$ cat src/rtl/hazard_pkg.sv
// hazard_pkg: shared types for the decode-stage hazard controller.
//   slot_t     : one scoreboard entry {v, rd, ld} for an in-flight register write
//   state_t    : HALT drain FSM encoding (RUN, DRAIN, HALTED)
//   PIPE_SLOTS : number of tracked stages (DX, XM, MW)
// The slot register field is sized for the widest supported select (8 bits);
// narrower selects are zero-extended on the way in, so REG_W <= 8.
package hazard_pkg;

   localparam int PIPE_SLOTS = 3;
   localparam int SLOT_REG_W = 8;

   typedef struct packed {
      logic                  v;
      logic [SLOT_REG_W-1:0] rd;
      logic                  ld;
   } slot_t;

   typedef enum logic [1:0] {
      RUN    = 2'd0,
      DRAIN  = 2'd1,
      HALTED = 2'd2
   } state_t;

endpackage

$ cat src/rtl/hazard_slot_cmp.sv
// hazard_slot_cmp: compares one scoreboard slot against both decode sources.
// Ports:
//   slot     in  scoreboard entry
//   rs1/rs2  in  source register selects
//   r1_used  in  source 1 is read
//   r2_used  in  source 2 is read
//   ld_only  in  1 = only a load in this slot counts as a hit
//   hit      out a read source matches this slot
module hazard_slot_cmp
   import hazard_pkg::*;
#(
   parameter int REG_W = 3
) (
   input  slot_t            slot,
   input  logic [REG_W-1:0] rs1,
   input  logic [REG_W-1:0] rs2,
   input  logic             r1_used,
   input  logic             r2_used,
   input  logic             ld_only,
   output logic             hit
);

   logic s1_match;
   logic s2_match;

   assign s1_match = r1_used & slot.v & (slot.rd == SLOT_REG_W'(rs1));
   assign s2_match = r2_used & slot.v & (slot.rd == SLOT_REG_W'(rs2));
   assign hit      = (s1_match | s2_match) & (~ld_only | slot.ld);

endmodule

$ cat src/rtl/id_hazard_ctrl.sv
// id_hazard_ctrl: decode-stage hazard / stall controller ahead of ID/EX.
// Tracks in-flight register writes in DX/XM/MW slots, stalls decode on RAW
// hazards, bubbles on taken-branch flush, and drains the pipe on HALT.
// Ports:
//   clk, rst              clock, async active-low reset
//   id_*                  decode instruction fields
//   ex_flush              taken branch/jump in EX, kill decode
//   stall                 hold PC and IF/ID
//   bubble                zero control bits into ID/EX
//   dx_en                 ID/EX enable, always 1
//   halt_drained          HALT issued and all older slots retired
//   inflight              {MW, XM, DX} slot valid bits
// Build option: FORWARD_EN -- assume EX/MEM and MEM/WB forwarding, so only a
// load-use hit on DX stalls.
module id_hazard_ctrl
   import hazard_pkg::*;
#(
   parameter int REG_W     = 3,
   parameter bit RF_BYPASS = 1'b1
) (
   input  logic                  clk,
   input  logic                  rst,
   input  logic                  id_valid,
   input  logic [REG_W-1:0]      id_readRegSel1,
   input  logic [REG_W-1:0]      id_readRegSel2,
   input  logic                  id_r1_hdu,
   input  logic                  id_r2_hdu,
   input  logic [REG_W-1:0]      id_writeRegSel,
   input  logic                  id_regWrite,
   input  logic                  id_memRead,
   input  logic                  id_HALT,
   input  logic                  ex_flush,
   output logic                  stall,
   output logic                  bubble,
   output logic                  dx_en,
   output logic                  halt_drained,
   output logic [PIPE_SLOTS-1:0] inflight
);

   // Slot order: [0]=DX, [1]=XM, [2]=MW. SLOT_MASK selects which slots can stall.
`ifdef FORWARD_EN
   localparam logic [PIPE_SLOTS-1:0] SLOT_MASK = 3'b001;
   localparam logic                  LD_ONLY   = 1'b1;
`else
   localparam logic [PIPE_SLOTS-1:0] SLOT_MASK = RF_BYPASS ? 3'b011 : 3'b111;
   localparam logic                  LD_ONLY   = 1'b0;
`endif
   // Last DRAIN count: the HALT leaves MW on the edge after this count.
   localparam logic [1:0] DRAIN_LAST = 2'(PIPE_SLOTS - 1);

   slot_t [PIPE_SLOTS-1:0] slots;
   logic  [PIPE_SLOTS-1:0] hit;
   state_t                 state;
   logic   [1:0]           drain_cnt;
   logic                   hazard;
   logic                   issue;

   for (genvar g = 0; g < PIPE_SLOTS; g++) begin : g_cmp
      hazard_slot_cmp #(.REG_W(REG_W)) u_cmp (
         .slot    (slots[g]),
         .rs1     (id_readRegSel1),
         .rs2     (id_readRegSel2),
         .r1_used (id_r1_hdu),
         .r2_used (id_r2_hdu),
         .ld_only (LD_ONLY),
         .hit     (hit[g])
      );
   end

   assign hazard       = id_valid & ~ex_flush & |(hit & SLOT_MASK);
   assign stall        = hazard | (state != RUN);
   // Held low during reset so ID/EX sees a clean state while rst is asserted.
   assign bubble       = rst & (stall | ex_flush | ~id_valid);
   assign issue        = id_valid & ~stall & ~ex_flush;
   assign dx_en        = 1'b1;
   assign halt_drained = (state == HALTED);
   assign inflight     = {slots[2].v, slots[1].v, slots[0].v};

   always_ff @(posedge clk or negedge rst) begin
      if (!rst) begin
         slots     <= '0;
         state     <= RUN;
         drain_cnt <= '0;
      end else begin
         slots[2] <= slots[1];
         slots[1] <= slots[0];
         // The HALT itself rides DX as a non-writing (empty) slot.
         slots[0] <= (issue && id_regWrite)
                     ? {1'b1, SLOT_REG_W'(id_writeRegSel), id_memRead}
                     : '0;
         case (state)
            RUN: begin
               if (issue && id_HALT) begin
                  state     <= DRAIN;
                  drain_cnt <= '0;
               end
            end
            DRAIN: begin
               if (drain_cnt == DRAIN_LAST && !slots[0].v && !slots[1].v)
                  state <= HALTED;
               else
                  drain_cnt <= drain_cnt + 2'd1;
            end
            HALTED:  ;
            default: state <= RUN;
         endcase
      end
   end

endmodule
$ cat config.mk
export PLATFORM = asap7
export DESIGN_NAME = id_hazard_ctrl
export DESIGN_NICKNAME = d
export VERILOG_FILES = /design/src/rtl/hazard_pkg.sv /design/src/rtl/hazard_slot_cmp.sv /design/src/rtl/id_hazard_ctrl.sv
export SDC_FILE = /design/constraint.sdc
export NUM_CORES = 1
export LEC_CHECK = 0
export BUFFER_PORTS_ARGS = -buffer_cell BUFx4_ASAP7_75t_R
export CAP_MARGIN = 10
export CORE_ASPECT_RATIO = 1.2
export CORE_MARGIN = 0.75
export CORE_UTILIZATION = 57
export CORNER = BC
export DETAILED_ROUTE_END_ITERATION = 6
export PLACE_DENSITY = 0.87
export SYNTH_ARGS = -nofsm -noshare
export SYNTH_HDL_FRONTEND = slang
export SYNTH_SLANG_ARGS = --single-unit
$ cat constraint.sdc
# times in ps, capacitances in fF
create_clock -name clk -period 380 [get_ports clk]
set_input_delay 0 -clock clk [delete_from_list [all_inputs] [get_ports clk]]
set_output_delay 0 -clock clk [all_outputs]
set_load 1 [all_outputs]
==> results of run 1 <==
-- final cells by class --
| type | instances | share of cell area |
|---|---|---|
| clock buffer | 4 | 0.01576 |
| tap | 38 | 0.05989 |
| inverter | 15 | 0.03546 |
| sequential | 13 | 0.2664 |
| timing repair buffer | 37 | 0.1805 |
| tie | 14 | 0.03310 |
| multi-input combinational | 57 | 0.4090 |
-- worst register-to-register path: stages, from the launching register on --
cell and delay (ps):
DFFASRHQNx1_ASAP7_75t_R 60, XNOR2x1_ASAP7_75t_R 24, OR5x1_ASAP7_75t_R 21, AND5x2_ASAP7_75t_R 36, AND3x2_ASAP7_75t_R 23, BUFx2_ASAP7_75t_R 13
-- synth_stat cells (all sizes together) --
| cell | count | area share |
|---|---|---|
| INV | 15 | 0.049 |
| DFFASRHQN | 13 | 0.37 |
| XOR2 | 13 | 0.16 |
| XNOR2 | 12 | 0.15 |
| AND5 | 5 | 0.057 |
| OR5 | 5 | 0.043 |
| AND2 | 4 | 0.026 |
| AND3 | 4 | 0.029 |
| AO21 | 3 | 0.021 |
| BUF | 3 | 0.016 |
| NOR2 | 3 | 0.020 |
| AND4 | 2 | 0.015 |
| OR4 | 2 | 0.015 |
| AO22 | 1 | 0.0098 |
| AO32 | 1 | 0.0087 |
| NAND2 | 1 | 0.0065 |
| NOR3 | 1 | 0.012 |
| TIEHI | 1 | 0.0033 |
-- sequential cells by signal, indices dropped and copies added (netlist names) --
signal,count
slots,6
inflight,3
state,2
drain_cnt,2
-- stage by stage --
step	util	area [um^2]
5_1_grt	0.8246	18.50
3_3_place_gp	0.7628	17.12
6_report	0.8246	18.50
4_1_cts	0.8246	18.50
3_5_place_dp	0.7628	17.12
2_1_floorplan	-	13.98
-- kinds of logic (layout without fill, tap and decap cells) --
kind of cell | Yosys count | count (layout) | synth area share
XOR/XNOR | 25 | 25 | 0.3011
buffers and inverters | 18 | 56 | 0.06522
AND/OR/NAND/NOR | 27 | 27 | 0.2239
flip-flops | 13 | 13 | 0.3674
other | 1 | 14 | 0.003261
AO/OA/AOI/OAI | 5 | 5 | 0.03913
-- power groups by stage --
stage / combinational (mW) / clock, mW / sequential [mW]
after floorplan: 0.0615 / 0 / 0.0621
after global placement: 0.0823 / 0 / 0.0633
after detailed placement: 0.0836 / 0 / 0.0636
after CTS: 0.0873 / 0.0311 / 0.0625
after global routing: 0.0917 / 0.0334 / 0.0631
final: 0.0877 / 0.0313 / 0.0624
-- repair_timing --
item                                    CTS  global route
endpoints found under the hold margin    18             0
hold buffers                             15             0
endpoints found under the setup margin    0             0
-- worst max path at each step --
stage                   endpoint  slack [ps]  cells after the start
finish                    bubble         171                      5
CTS                       bubble         172                      5
global placement    drain_cnt[1]         208                      4
detailed placement  drain_cnt[1]         206                      4
floorplan           drain_cnt[1]         214                      4
global route              bubble         163                      5
-- routing by layer --
layer  part of all wire  vias to the layer above
M7                    0                        -
M6                    0                        0
M5                0.053                        0
M4                0.084                       17
M3                 0.56                       57
M2                 0.30                      556
M1                    -                      383
==> impl_metrics.env, run 1 <==
export IMPL_pre_cts_slack_ps=206.4
export IMPL_clock_sinks=13
export IMPL_synth_sequential_area_ratio=0.3674
export IMPL_cp_max_fo=6
export IMPL_htree_num_levels=1
export IMPL_pwr_share_clk=0.173
export IMPL_grt_start_max_net_pins=14
export IMPL_crit_required_ps=380
export IMPL_grt_overflow=0
export IMPL_initial_utilization=0.5978
export IMPL_setup_tns_final_ps=0
export IMPL_postRouteAntennaNets=0
export IMPL_multi_input_area_um2=7.567
export IMPL_portBuffers=22
export IMPL_yosysUniqueCellTypes=22
export IMPL_achievable_frequency_mhz=4788
export IMPL_power_mw=0.1814
export IMPL_mostFrequentLayoutCell="BUFx4_ASAP7_75t_R"
export IMPL_synthesis_area_per_instance_um2=0.1507
export IMPL_cpPeakStageDelay_ps=60
export IMPL_path_delay_family="simple AND/OR/NAND/NOR gates"
export IMPL_number_of_global_route_vias_before_repair=1006
export IMPL_layout_min_cycle_time_ps=208.9
export IMPL_timing_hold_violations_final=4
export IMPL_top_level_ports=25
export IMPL_clockBufferDepth=2
export IMPL_drt_first_iter_violations=19
export IMPL_grt_first_pass_wirelength_um=440
export IMPL_final_hold_slack_ps=-0.7366
export IMPL_slowest_stage="DFFASRHQNx1_ASAP7_75t_R"
export IMPL_run_status="complete, but fails checks"
export IMPL_final_cell_mix="22 x BUFx4_ASAP7_75t_R, 19 x BUFx2_ASAP7_75t_R, 15 x INVx1_ASAP7_75t_R"
export IMPL_synth_warning_count=1
export IMPL_grt_use_total=0.09281
export IMPL_synthesis_instances=89
export IMPL_die_area_um2=40.39
export IMPL_hpwl_um=200.5
export IMPL_setup_worst_path_start="slots[2]"
export IMPL_gp_congestion=0.4760
export IMPL_drt_vias_per_instance=5.691
export IMPL_p_comb_frac=0.483
export IMPL_worst_setup_path_type="reg -> out"
export IMPL_num_rows=19
export IMPL_cellPowerDensity_nw_per_um2=9802
export IMPL_worstRegToRegCells=5
export IMPL_root_buffer="BUFx2_ASAP7_75t_R"
export IMPL_p_sw_frac=0.3458
export IMPL_routedLengthm2_um=79
export IMPL_critical_path_cell_chain="XNOR2x2 -> OR5x1 -> AND5x2 -> NOR2x1 -> BUFx4"
export IMPL_critical_path_reg2reg_startpoint="slots[2]"
export IMPL_core_um2=22.44
export IMPL_clock_skew_final_ps=1.756
export IMPL_netlist_area_um2=13.41
export IMPL_nFillCells=101
export IMPL_dr_wl_m4_um=22
export IMPL_arrival_ps=209
export IMPL_power_switching_mw=0.06271
export IMPL_ctsResizeCount=0
export IMPL_power_leakage_nw=10.20
export IMPL_r2r_setup_slack_ps=191
export IMPL_tritoncts="built"
export IMPL_wl_um=263
export IMPL_critPathLaunchType="flop"
export IMPL_final_seq_area_um2=4.928
export IMPL_cts_post_setup_buffers_inserted=0
export IMPL_power_frac_seq=0.344
export IMPL_drtPass1Iterations=2
export IMPL_vias=1013
export IMPL_hold_crit_path_type="in -> async"
export IMPL_cts_buffers_inserted=3
export IMPL_net_total_in_the_final_layout=159
export IMPL_relSlewSlack=0.8485
export IMPL_post_route_worst_setup_slack_ps=171.1
export IMPL_vdd_drop_max_mv=3.104
export IMPL_ys_ff_latch=13
export IMPL_die_y_um=6.814
export IMPL_drive_gt1_frac=0.5214
export IMPL_post_drt_wl_per_cell_um=1.478
export IMPL_timing_critical_path_buf_inv=1
export IMPL_insertion_delay_ps=31
export IMPL_area_growth_synth_to_finish_pct=37.93
export IMPL_drc=0
export IMPL_worstSetupEndpointType="output pin"
export IMPL_timing_final_crit_share=0.5497
export IMPL_cts_clk_slew_worst_paths_ps=18
export IMPL_grt_most_used_layer="M3"
export IMPL_power_internal_mw=0.1186
export IMPL_m3RoutedLength_um=146
export IMPL_violations="hold timing"
export IMPL_place_inst=159
export IMPL_use_m4=0.03316
export IMPL_maximum_capacitance_violations=0
export IMPL_rsz0062_at_grt="no"
export IMPL_worst_slew_pin_transition_ps=48.48
export IMPL_die_w_um=5.928
export IMPL_antenna_cells=0
export IMPL_worstReg2RegEnd="slots[3]"
export IMPL_setup_viol=0
export IMPL_maxSlewViolCount=0
export IMPL_groute_layer_m2_usage=0.1594
export IMPL_m3_resource_use_gr=0.2143
export IMPL_finalNonFillerCells=178
No activity file was read; power rests on OpenSTA's default activity.
==> inputs of run 2 (changes only) <==
--- a/config.mk
+++ b/config.mk
@@ -5,14 +5,15 @@
 export SDC_FILE = /design/constraint.sdc
 export NUM_CORES = 1
 export LEC_CHECK = 0
+export ABC_AREA = 1
 export BUFFER_PORTS_ARGS = -buffer_cell BUFx4_ASAP7_75t_R
 export CAP_MARGIN = 10
 export CORE_ASPECT_RATIO = 1.2
 export CORE_MARGIN = 0.75
-export CORE_UTILIZATION = 57
+export CORE_UTILIZATION = 50
 export CORNER = BC
 export DETAILED_ROUTE_END_ITERATION = 6
-export PLACE_DENSITY = 0.87
+export PLACE_DENSITY = 0.79
 export SYNTH_ARGS = -nofsm -noshare
 export SYNTH_HDL_FRONTEND = slang
 export SYNTH_SLANG_ARGS = --single-unit
==> constraint.sdc (replaced) <==
# times in ps, capacitances in fF
create_clock -name clk -period 190 [get_ports clk]
set_input_delay 0 -clock clk [delete_from_list [all_inputs] [get_ports clk]]
set_output_delay 0 -clock clk [all_outputs]
set_load 1 [all_outputs]
==> impl_metrics.env, run 2 <==
export IMPL_synth_warning_count=1
export IMPL_register_containing_the_most_flip_flops_in_the_final_layout="slots"
export IMPL_synth_sequential_area_ratio=0.2960
export IMPL_drtPass1Iterations=2
export IMPL_die_y_um=7.820
export IMPL_setup_viol=8
export IMPL_num_rows=23
export IMPL_timing_final_crit_share=1.053
export IMPL_run_status="complete, but fails checks"
export IMPL_power_mw=0.3900
export IMPL_worst_slew_pin_transition_ps=42.41
export IMPL_net_total_in_the_final_layout=207
export IMPL_cellPowerDensity_nw_per_um2=16970
export IMPL_nFillCells=181
export IMPL_gp_congestion=0.4665
export IMPL_cp_max_fo=4
export IMPL_grt_first_pass_wirelength_um=488
export IMPL_postPlaceCellArea_um2=20.67
export IMPL_synthesis_area_per_instance_um2=0.1291
export IMPL_wl_um=291
export IMPL_mostFrequentLayoutCell="INVx1_ASAP7_75t_R"
export IMPL_synthesis_instances=129
export IMPL_violations="setup timing"
export IMPL_synthTopCellsByCount="22 x INVx1_ASAP7_75t_R, 22 x NAND2x1_ASAP7_75t_R, 17 x NOR2x1_ASAP7_75t_R, 13 x DFFASRHQNx1_ASAP7_75t_R"
export IMPL_die_area_um2=52.92
export IMPL_pre_cts_slack_ps=-1.546
export IMPL_post_synth_top_area_fraction=0.2960
export IMPL_number_of_global_route_vias_before_repair=1182
export IMPL_ys_ff_latch=13
export IMPL_initial_utilization=0.5119
export IMPL_worstSetupEndpointType="output pin"
export IMPL_stdcell_area_um2=22.98
export IMPL_synth_area_leader_cell="DFFASRHQNx1_ASAP7_75t_R"
export IMPL_top_level_ports=25
export IMPL_drc=0
export IMPL_final_cell_mix="22 x INVx1_ASAP7_75t_R, 20 x NAND2x1_ASAP7_75t_R, 20 x BUFx4_ASAP7_75t_R"
export IMPL_clock_skew_final_ps=1.933
export IMPL_drt_first_iter_violations=21
export IMPL_power_leakage_nw=14.00
export IMPL_grt_overflow=0
export IMPL_cts_clk_slew_worst_paths_ps=17
export IMPL_crit_required_ps=190
export IMPL_maxSlewViolCount=0
export IMPL_setup_tns_final_ps=-45.44
export IMPL_layout_min_cycle_time_ps=200.0
export IMPL_critPathLaunchType="flop"
export IMPL_grt_start_max_net_pins=14
export IMPL_tritoncts="built"
export IMPL_post_route_worst_setup_slack_ps=-10.03
export IMPL_post_drt_wl_per_cell_um=1.244
export IMPL_worst_setup_path_type="reg -> out"
export IMPL_postSynth_topFlopCell="DFFASRHQNx1_ASAP7_75t_R"
export IMPL_asyncSetResetFlopFracSynth=1.000
export IMPL_antenna_cells=0
export IMPL_clock_sinks=13
export IMPL_arrival_ps=200
export IMPL_final_core_utilization=0.7064
export IMPL_cts_buffers_inserted=3
export IMPL_hpwl_um=235.4
export IMPL_die_w_um=6.767
export IMPL_place_inst=208
export IMPL_postRouteAntennaNets=0
export IMPL_root_buffer="BUFx2_ASAP7_75t_R"
export IMPL_vias=1097
export IMPL_hold_crit_path_type="in -> reg"
export IMPL_netlist_area_um2=16.65
export IMPL_largest_register_ff_count=6
export IMPL_clockBufferDepth=2
export IMPL_timing_hold_violations_final=0
export IMPL_final_hold_slack_ps=8.059
export IMPL_drt_vias_per_instance=4.688
export IMPL_htree_num_levels=1
export IMPL_grt_use_total=0.07693
export IMPL_rsz0062_at_grt="yes"
export IMPL_achievable_frequency_mhz=4999
export IMPL_vdd_drop_max_mv=6.374
export IMPL_maximum_capacitance_violations=0
export IMPL_area_growth_synth_to_finish_pct=38.01
export IMPL_portBuffers=22
export IMPL_relSlewSlack=0.8675
export IMPL_synthTopCellsByArea="DFFASRHQNx1_ASAP7_75t_R 30%, NAND2x1_ASAP7_75t_R 12%, XNOR2x2_ASAP7_75t_R 9.6%, XOR2x2_ASAP7_75t_R 9.6%, NOR2x1_ASAP7_75t_R 8.9%"
export IMPL_core_um2=32.53
export IMPL_finalNonFillerCells=234
export IMPL_yosysUniqueCellTypes=22
export IMPL_insertion_delay_ps=31
export IMPL_drive_gt1_frac=0.4628
[run 2: worst paths after layout]
check,slack (ps),to,depth (start not counted),start
worst min-delay path,8,slots[1],4,id_writeRegSel[0]
worst max register to register,-8,drain_cnt[0],10,slots[2]
worst max-delay path,-10,stall,8,slots[2]
worst min register to register,44,inflight[2],1,inflight[1]
max in group asynchronous,168,slots[11],4,rst
min in group asynchronous,10,drain_cnt[0],4,rst
[run 2: cell type report]
| cell class | count | area [um^2] | share of cell area |
|---|---|---|---|
| flip-flops and latches | 13 | 4.928 | 0.2145 |
| tie cells | 14 | 0.6124 | 0.02665 |
| well taps | 46 | 1.341 | 0.05838 |
| repair buffers | 45 | 4.228 | 0.1840 |
| inverters | 25 | 1.166 | 0.05076 |
| clock buffers | 4 | 0.2916 | 0.01269 |
| multi-input cells | 87 | 10.41 | 0.4530 |
[run 2: timing repair]
| action | 4_1_cts | 5_1_grt |
|---|---|---|
| setup buffers | 8 | 0 |
| resized for setup | 6 | 1 |
| pin swaps | 15 | 7 |
| hold buffers | 13 | 1 |
| gates cloned | 0 | 0 |
| hold endpoints to repair | 21 | 1 |
| endpoints found under the setup margin | 8 | 9 |
[run 2: where the power goes]
part           switching (mW)  leakage, nW  internal, mW
Combinational           0.110         12.5         0.111
Sequential             0.0169         1.34        0.0905
Clock                  0.0336        0.174        0.0280
[run 2: logic make-up (layout without fill, tap and decap cells)]
logic type / count (synthesis) / in the layout / synth area share
AND/OR/NAND/NOR: 57 / 57 / 0.3476
buffers and inverters: 28 / 74 / 0.08319
XOR/XNOR: 23 / 23 / 0.2242
flip-flops: 13 / 13 / 0.2960
AO/OA/AOI/OAI: 7 / 7 / 0.04641
other: 1 / 14 / 0.002627
[run 2: worst max-delay path, stage by stage, from the launching register on]
cell and delay (ps):
DFFASRHQNx1_ASAP7_75t_R 55, BUFx3_ASAP7_75t_R 21, XOR2x2_ASAP7_75t_R 26, NAND2x2_ASAP7_75t_R 8, NOR2x2_ASAP7_75t_R 9, NOR2x2_ASAP7_75t_R 8, NAND2x2_ASAP7_75t_R 13, AO21x1_ASAP7_75t_R 16
BUFx4f_ASAP7_75t_R 13
[run 2: per-layer routing]
metal	part of all wire	routed length [um]	vias to the layer above	track usage
M4	0.055	16	16	0.01921
M3	0.60	175	45	0.1914
M5	0.052	15	0	0.02931
M7	0	0	-	0
M1	-	-	470	-
M6	0	0	0	0
M2	0.29	83	566	0.1260
